File: src/rtl/sram_arbiter.sv
// Shares one asynchronous 16-bit SRAM between a real-time video reader and a host
// read/write port. Video has fixed priority; a wait counter keeps the host from starving.
module sram_arbiter #(
    parameter int READ_CYCLES   = 2,
    parameter int WRITE_CYCLES  = 2,
    parameter int HOST_MAX_WAIT = 16
) (
    input  logic        clk,
    input  logic        resetN,
    input  logic        vidReq,
    input  logic [17:0] vidAddr,
    output logic        vidAck,
    output logic [15:0] vidData,
    output logic        vidValid,
    input  logic        hostReq,
    input  logic        hostWe,
    input  logic [17:0] hostAddr,
    input  logic [15:0] hostWData,
    input  logic [1:0]  hostByteEn,
    output logic        hostAck,
    output logic [15:0] hostRData,
    output logic        hostRValid,
    output logic [17:0] ram_addr,
    input  logic [15:0] ram_din,
    output logic [15:0] ram_dout,
    output logic        ram_ce,
    output logic        ram_oe,
    output logic        ram_we,
    output logic        ram_lb,
    output logic        ram_hb
);

    localparam int CNT_MAX = (READ_CYCLES > WRITE_CYCLES) ? READ_CYCLES : WRITE_CYCLES;
    localparam int CNT_W   = $clog2(CNT_MAX + 1);
    localparam int WAIT_W  = $clog2(HOST_MAX_WAIT + 1);
    localparam logic [CNT_W-1:0]  RD_LAST  = CNT_W'(READ_CYCLES - 1);
    localparam logic [CNT_W-1:0]  WR_LAST  = CNT_W'(WRITE_CYCLES - 1);
    localparam logic [CNT_W-1:0]  CNT_ONE  = CNT_W'(1);
    localparam logic [WAIT_W-1:0] WAIT_MAX = WAIT_W'(HOST_MAX_WAIT);
    localparam logic [WAIT_W-1:0] WAIT_ONE = WAIT_W'(1);

    typedef enum logic [2:0] {IDLE, READ, WR_SETUP, WR_PULSE, WR_HOLD} state_t;

    state_t            state_q, state_d;
    logic [CNT_W-1:0]  cnt_q, cnt_d;
    logic [WAIT_W-1:0] waitCnt_q, waitCnt_d;
    logic [17:0]       addr_q, addr_d;
    logic [15:0]       dout_q, dout_d;
    logic [1:0]        be_q, be_d;
    logic              rdHost_q, rdHost_d;
    logic              vidAck_q, vidAck_d, hostAck_q, hostAck_d;
    logic              vidValid_q, vidValid_d, hostValid_q, hostValid_d;
    logic [15:0]       vidData_q, vidData_d, hostRData_q, hostRData_d;
    logic              ce_q, ce_d, oe_q, oe_d, we_q, we_d, lb_q, lb_d, hb_q, hb_d;

    logic vidReqEff, hostReqEff, arbPoint, hostWin, vidWin;
    logic readGrant, writeGrant, wrState;

    // A requester whose ack is showing has already been served; it must not win again.
    assign vidReqEff  = vidReq && !vidAck_q;
    assign hostReqEff = hostReq && !hostAck_q;
    assign arbPoint   = (state_q == IDLE) || ((state_q == READ) && (cnt_q == RD_LAST));
    assign hostWin    = hostReqEff && (!vidReqEff || (waitCnt_q == WAIT_MAX));
    assign vidWin     = !hostWin && vidReqEff;
    assign readGrant  = arbPoint && (vidWin || (hostWin && !hostWe));
    assign writeGrant = (state_q == IDLE) && hostWin && hostWe;

    always_comb begin
        state_d     = state_q;
        cnt_d       = cnt_q;
        waitCnt_d   = waitCnt_q;
        addr_d      = addr_q;
        dout_d      = dout_q;
        be_d        = be_q;
        rdHost_d    = rdHost_q;
        vidAck_d    = 1'b0;
        hostAck_d   = 1'b0;
        vidValid_d  = 1'b0;
        hostValid_d = 1'b0;
        vidData_d   = vidData_q;
        hostRData_d = hostRData_q;

        case (state_q)
            IDLE: begin
                if (readGrant) begin
                    state_d = READ;
                    cnt_d   = '0;
                end else if (writeGrant) begin
                    state_d = WR_SETUP;
                end
            end
            READ: begin
                if (cnt_q == RD_LAST) begin
                    if (rdHost_q) begin
                        hostRData_d = ram_din;
                        hostValid_d = 1'b1;
                    end else begin
                        vidData_d  = ram_din;
                        vidValid_d = 1'b1;
                    end
                    // Pending write or nothing to do: one turnaround cycle with oe low.
                    state_d = readGrant ? READ : IDLE;
                    cnt_d   = '0;
                end else begin
                    cnt_d = cnt_q + CNT_ONE;
                end
            end
            WR_SETUP: begin
                state_d = WR_PULSE;
                cnt_d   = '0;
            end
            WR_PULSE: begin
                if (cnt_q == WR_LAST) begin
                    state_d = WR_HOLD;
                end else begin
                    cnt_d = cnt_q + CNT_ONE;
                end
            end
            WR_HOLD:  state_d = IDLE;
            default:  state_d = IDLE;
        endcase

        if (readGrant) begin
            addr_d    = hostWin ? hostAddr : vidAddr;
            rdHost_d  = hostWin;
            hostAck_d = hostWin;
            vidAck_d  = !hostWin;
        end else if (writeGrant) begin
            addr_d    = hostAddr;
            dout_d    = hostWData;
            be_d      = hostByteEn;
            hostAck_d = 1'b1;
        end

        if (!hostReq || hostAck_q || hostAck_d) begin
            waitCnt_d = '0;
        end else if (waitCnt_q != WAIT_MAX) begin
            waitCnt_d = waitCnt_q + WAIT_ONE;
        end

        wrState = (state_d == WR_SETUP) || (state_d == WR_PULSE) || (state_d == WR_HOLD);
        ce_d    = (state_d != IDLE);
        oe_d    = (state_d == READ);
        we_d    = (state_d == WR_PULSE);
        lb_d    = (state_d == READ) || (wrState && be_d[0]);
        hb_d    = (state_d == READ) || (wrState && be_d[1]);
    end

    always_ff @(posedge clk) begin
        if (!resetN) begin
            state_q     <= IDLE;
            cnt_q       <= '0;
            waitCnt_q   <= '0;
            addr_q      <= '0;
            dout_q      <= '0;
            be_q        <= '0;
            rdHost_q    <= 1'b0;
            vidAck_q    <= 1'b0;
            hostAck_q   <= 1'b0;
            vidValid_q  <= 1'b0;
            hostValid_q <= 1'b0;
            vidData_q   <= '0;
            hostRData_q <= '0;
            ce_q        <= 1'b0;
            oe_q        <= 1'b0;
            we_q        <= 1'b0;
            lb_q        <= 1'b0;
            hb_q        <= 1'b0;
        end else begin
            state_q     <= state_d;
            cnt_q       <= cnt_d;
            waitCnt_q   <= waitCnt_d;
            addr_q      <= addr_d;
            dout_q      <= dout_d;
            be_q        <= be_d;
            rdHost_q    <= rdHost_d;
            vidAck_q    <= vidAck_d;
            hostAck_q   <= hostAck_d;
            vidValid_q  <= vidValid_d;
            hostValid_q <= hostValid_d;
            vidData_q   <= vidData_d;
            hostRData_q <= hostRData_d;
            ce_q        <= ce_d;
            oe_q        <= oe_d;
            we_q        <= we_d;
            lb_q        <= lb_d;
            hb_q        <= hb_d;
        end
    end

    assign vidAck     = vidAck_q;
    assign vidData    = vidData_q;
    assign vidValid   = vidValid_q;
    assign hostAck    = hostAck_q;
    assign hostRData  = hostRData_q;
    assign hostRValid = hostValid_q;
    assign ram_addr   = addr_q;
    assign ram_dout   = dout_q;
    assign ram_ce     = ce_q;
    assign ram_oe     = oe_q;
    assign ram_we     = we_q;
    assign ram_lb     = lb_q;
    assign ram_hb     = hb_q;

endmodule

File: config.mk
export PLATFORM = ihp-sg13g2
export DESIGN_NAME = sram_arbiter
export DESIGN_NICKNAME = d
export VERILOG_FILES = /design/src/rtl/sram_arbiter.sv
export SDC_FILE = /design/constraint.sdc
export NUM_CORES = 1
export LEC_CHECK = 0
export BUFFER_PORTS_ARGS = -buffer_cell sg13g2_buf_2
export CORE_MARGIN = 20
export CORE_UTILIZATION = 35
export CTS_BUF_LIST = sg13g2_buf_16
export CTS_CLUSTER_DIAMETER = 40
export DETAILED_ROUTE_END_ITERATION = 7
export GPL_ROUTABILITY_DRIVEN = 0
export SLEW_MARGIN = 20
export SYNTH_ARGS = -nofsm -noshare
export SYNTH_HDL_FRONTEND = slang
export SYNTH_SLANG_ARGS = --single-unit
File: constraint.sdc
create_clock -name clk -period 1 [get_ports clk]
set_input_delay 0.15 -clock clk [delete_from_list [all_inputs] [get_ports clk]]
set_output_delay 0.15 -clock clk [all_outputs]
set_load 0.01 [all_outputs]
# --- After elaboration in Yosys (flattened, before gate mapping) ---
# Index checks and enable logic that the tools add are counted.
totals:
  ff_bits: 88
  in_bits: 75
  elab_cells: 91
  out_inout_bits: 75
classes:
  n_reduce_logical: 37
  add_sub_neg: 2
  muxes: 19
  bitwise: 3
  n_eq_ne: 12
op_table:
  columns: ["op", "count"]
  rows:
  - ["two-way mux 18 bit", 3]
  - ["== test 3 x 2 -> 1 bit (second input constant)", 4]
  - ["two-way mux 3 bit", 4]
  - ["one-hot mux 3 bit (4 select lines)", 1]
  - ["AND reduction 3 bit", 4]
  - ["logical AND 1 bit", 11]
  - ["two-way mux 2 bit", 5]
  - ["logical OR 1 bit", 9]
  - ["one-hot mux 2 bit (4 select lines)", 1]
  - ["== test 3 x 1 -> 1 bit (second input constant)", 2]
  - ["zero test 1 bit", 6]
  - ["adder 5 x 1 -> 5 bit (second input constant)", 1]
  - ["== test 5 bit (second input constant)", 1]
  - ["two-way mux 1 bit", 5]
  - ["inequality test 5 bit (second input constant)", 1]
  - ["inequality test 2 bit (second input constant)", 2]
  - ["AND reduction 2 bit", 2]
  - ["nonzero test 4 bit", 1]
  - ["== test 3 bit (second input constant)", 1]
  - ["zero test 3 bit", 1]
  - ["inverter 1 bit", 3]
  - ["nonzero test 3 bit", 1]
  - ["adder 2 x 1 -> 2 bit (second input constant)", 1]
  - ["== test 2 x 1 -> 1 bit (second input constant)", 1]
  - ["2 further kinds", 2]

# --- Longest topological paths before layout ---
logic_depth:
  word_depth: 17
  mapped_depth: 8
  mapped_depth_nobuf: 5

# --- Worst setup path after synthesis ---
# No wires, ideal clock.
synth_timing:
  kind: "reg2reg"
  start: "register waitCnt_q[4]"
  end: "register addr_q[10] (netlist: ram_addr[10])"
  n_path_buf: 3
  path_stages_with_launch: 9
  setup_slack_ps: -96
  required_time_ps: 861
  arrival_time_ps: 957
  path_cell_list: "dfrbpq_1 -> nor2b_1 -> nand4_1 -> nand3b_1 -> buf_2 -> nand2b_1 -> buf_4 -> buf_8 -> a221oi_1"
synth_via:
  elab_chain_len: 8
  elab_cells_between_ends: 13
  cone_classes: "eq/ne (1); mux (2); reduce/logical (10)"
synth_lines:
  columns: ["item", "line", "source"]
  rows:
  - ["from (decl)", "46", "logic [WAIT_W-1:0] waitCnt_q, waitCnt_d;"]
  - ["from (signal assigned)", "172", "waitCnt_q <= waitCnt_d;"]
  - ["== test 5 bit *", "63", "assign hostWin = hostReqEff && (!vidReqEff || (waitCnt_q == WAIT_MAX));"]
  - ["logical OR 1 bit *", "63", null]
  - ["logical AND 1 bit *", "63", null]
  - ["zero test 1 bit", "64", "assign vidWin = !hostWin && vidReqEff;"]
  - ["logical AND 1 bit", "64", null]
  - ["logical OR 1 bit", "65", "assign readGrant = arbPoint && (vidWin || (hostWin && !hostWe));"]
  - ["logical AND 1 bit", "65", null]
  - ["two-way mux 18 bit or nonzero test 2 bit (tied branches)", null, null]
  - ["to (signal assigned)", "173", "addr_q <= addr_d;"]
  - ["to (decl)", "47", "logic [17:0] addr_q, addr_d;"]
# Mark *: on every way between the ends. The rest lies on a longest branch, timed or not.
# A chain may end at the register's enable or synchronous reset.

# --- Worst setup path in the final report ---
layout_timing:
  start: "register state_q[0]"
  end: "register addr_q[16] (netlist: ram_addr[16])"
layout_via:
  elab_chain_len: 5
  elab_cells_between_ends: 9
  cone_classes: "eq/ne (1); mux (1); reduce/logical (7)"
layout_lines:
  columns: ["item", "line", "source"]
  rows:
  - ["from (decl)", "44", "state_t state_q, state_d;"]
  - ["from (signal assigned)", "170", "state_q <= state_d;"]
  - ["== test 3 x 1 -> 1 bit", "62", "assign arbPoint = (state_q == IDLE) || ((state_q == READ) && (cnt_q == RD_LAST));"]
  - ["logical AND 1 bit", "62", null]
  - ["logical OR 1 bit", "62", null]
  - ["logical AND 1 bit", "65", null]
  - ["two-way mux 18 bit or nonzero test 2 bit (tied branches)", null, null]
# Parallel ways exist; a longest one is shown, timed or not.

==> flow_summary_export.csv <==
group,metric,value,unit
setup_path,cpMostUsedCell,"buf_1",
power_and_ir_drop,p_sw,1.896,mW
sta,finalMaxSlewViolations,0,
clock_tree,clk_latency,0.21,ns
setup_path,critPathTopFamily,"simple AND/OR/NAND/NOR gates",
floorplan,ioPinCount,150,
floorplan,die_x,186.1,um
finish,seqCellArea,0.004320,sq mm
clock_tree,h-tree-depth,4,
detailed_routing,wl_per_cell,24.93,um
synthesis,synthMuxAreaShare,0,%
finish,stdcell_area,0.01235,sq mm
floorplan,fp.dieArea,0.03463,sq mm
min_path,hp-class,"in2reg",
sta,timing.final.ws_setup,-0.2531,ns
clock_tree,cts_tree,"done",
finish,drive_gt1_share,43.73,%
floorplan,start_util,36.60,%
finish,fin_cells,798,
finish,antenna_cells,0,
grt,grt_usage,7.642,%
setup_path,crit_arrival,1.33,ns
finish,layout_common_cells,"buf_2, tiehi, dfrbpq_1, buf_1, nand2_2",
sta,hold_viol,0,
setup_path,crit_fanout,8,
power_and_ir_drop,ir_drop,13.20,mV
power_and_ir_drop,p_int,8.233,mW
setup_path,crit_required,1.08,ns
finish,final_common_cell,"buf_2",
grt,antenna_found_initial,0,
detailed_routing,routed-via-count,4179,
setup_path,slowest_stage,"nand4_1",
power_and_ir_drop,powerDensity,820.0,mW/mm^2
grt,overflow,0,
detailed_routing,wirelength,19.90,mm
clock_tree,clk_pin_slew,0.03,ns
synthesis,ys_seq_area_share,57.71,%
setup_path,timing.critical_path.buf_inv,5,
sta,setup_viol,85,
clock_tree,cts_inserted_buffers,17,
synthesis,ys_warn_count,1,
sta,slew_headroom,92.02,%
sta,rsz0062_at_grt,"yes",
power_and_ir_drop,clkPwrFrac,35.7,%
power_and_ir_drop,leakagePower,600.1,nW
grt,grt_pass1_vias,4363,
clock_tree,cts.sink_count,88,
setup_path,worst_path_largest_cell_delay,0.19,ns
sta,drv_fanout,1,
sta,worst_slew_pin_slew,0.2000,ns
grt,grt_start_max_net_pins,17,
synthesis,synth_cell_types,31,
run_status,violations,"fanout limit, setup timing",
power_and_ir_drop,switching_share,18.72,%
clock_tree,cts_max_path_buffers,2,
finish,nFillCells,1079,
power_and_ir_drop,power.share.sequential,50.5,%
floorplan,die_h,186.1,um
synthesis,synth-seq-cells,88,
finish,multi_input_area,0.003308,sq mm
detailed_routing,drc_errors,0,
grt,grt_first_pass_wirelength,29.89,mm
floorplan,coreArea,0.02041,sq mm
setup_path,end_kind,"flop",
synthesis,synth_comb_area_leader,"simple AND/OR/NAND/NOR gates",
place,dp.cells,740,
sta,whs,0.1057,ns
power_and_ir_drop,combPwrFrac,13.8,%
place,dp_slack,-0.2984,ns
synthesis,synth-compound-area-share,16.52,%
setup_path,startpoint_type,"flop",
setup_path,crit_chain,"inv_2, buf_1, nand4_1, nor2_2, buf_1, nand2b_1, buf_8, buf_16, a221oi_1",
sta,max_freq,798.0,MHz
synthesis,syn_area,0.007470,sq mm
sta,fin_worst_skew,0.003506,ns
finish,fin_nets,867,
run_status,outcome,"finished with violations",
clock_tree,clock-root-buffer,"buf_16",
setup_path,worstSetupPathType,"reg2reg",
detailed_routing,drtPass1Iterations,4,
finish,syn2layout_area_growth,65.36,%
detailed_routing,antenna_left,0,
place,hpwlAfterDp,14.85,mm
sta,fin_crit_sh,125.3,%
power_and_ir_drop,p_total,10.13,mW
synthesis,yosys.area_share.simple,19.26,%
sta,post-route-min-period,1.253,ns
synthesis,synthXorXnorAreaFrac,0.7773,%
floorplan,rows,37,
detailed_routing,drt_iter0_markers,179,
floorplan,taps,0,
place,dpl_cell_area,0.01025,sq mm
flow_run,max-cap-violations,0,
synthesis,syn_inst,441,
synthesis,syn_area_per_cell,16.94,sq um
place,io_buffers,149,
detailed_routing,vias_per_cell,5.237,
==> flip-flops by register name, summed over array words and instances (netlist names) <==
register and flops:
be_q 2, cnt_q 2, hostAck 1, hostRData 16, hostRValid 1, ram_addr 18
ram_ce 1, ram_dout 16, ram_hb 1, ram_lb 1, ram_oe 1, ram_we 1
rdHost_q 1, state_q 3, vidAck 1, vidData 16, vidValid 1, waitCnt_q 5
==> tightest hold or removal path, delay by kind of cell <==
| kind | cells | cell delay [ns] |
|---|---|---|
| AND/OR/NAND/NOR | 1 | 0.03 |
| AO/OA/AOI/OAI | 1 | 0.04 |
| buffers and inverters | 1 | 0.06 |
==> timing repair <==
item                       CTS  global route
gates resized for setup    119            48
pin swaps                   75            49
hold endpoints to repair     0             0
setup buffers               37            15
setup endpoints to repair   77            86
hold buffers                 0             0
==> cell type report <==
cell class	instances	area share (%)
flip-flops and latches	88	34.97
tie cells	88	5.170
repair buffers	279	25.41
multi-input cells	294	26.78
clock inverters	8	0.3525
clock buffers	17	6.243
inverters	24	1.072
==> through the flow <==
stage                     util (%)  TNS [ns]
final                        60.53    -12.12
after global routing         60.53    -16.57
after CTS                    58.93    -9.785
after detailed placement     50.20    -9.775
after global placement       50.20    -7.739
after floorplan                  -    -1.037
==> logic make-up (layout without fill, tap and decap cells) <==
logic type / Yosys count / count (layout)
compound gates: 124 / 124
xor+xnor: 4 / 4
buf+inv: 58 / 328
flops: 88 / 88
other cells: 1 / 88
simple gates: 166 / 166
==> worst paths after layout <==
check / startpoint / to / slack [ns] / cells after the start
max reg2reg: state_q[0] / ram_addr[16] / -0.25 / 9
max: state_q[0] / ram_addr[16] / -0.25 / 9
min: hostWData[7] / ram_dout[7] / 0.11 / 3
min reg2reg: hostRData[4] / hostRData[4] / 0.30 / 2
==> Yosys cell counts (all sizes together) <==
cell	count	area (sq um)
nand2	54	391.9
nor3	4	58.06
nand2b	37	335.7
a21o	2	25.40
tiehi	1	7.258
xnor2	1	14.52
nand3b	3	38.10
nor4	18	196.0
o21ai	26	235.9
a221oi	18	261.3
a21oi	76	689.5
nand3	3	27.22
dfrbpq	88	4311
nor2	33	243.1
nor2b	5	48.99
inv	24	130.6
and2	2	18.14
buf	34	290.3
and3	1	12.70
or3	1	12.70
or4	1	14.52
xor2	3	43.55
or2	1	9.072
a22oi	2	21.70
nand4	3	32.66
==> layer usage <==
layer	global-route usage [%]	wire, um
Metal2	21.08	11940
Metal5	0	0
Metal3	10.46	7476
Metal4	0.2743	481
==> power by group through the flow <==
stage	clock [mW]	combinational [mW]	sequential, mW
finish	3.61	1.40	5.12
global route	3.80	1.51	5.13
CTS	3.66	1.32	5.12
detailed placement	0	1.07	5.16
global placement	0	1.05	5.15
floorplan	0	0.477	5.19
Power figures use the tool's default switching activity.
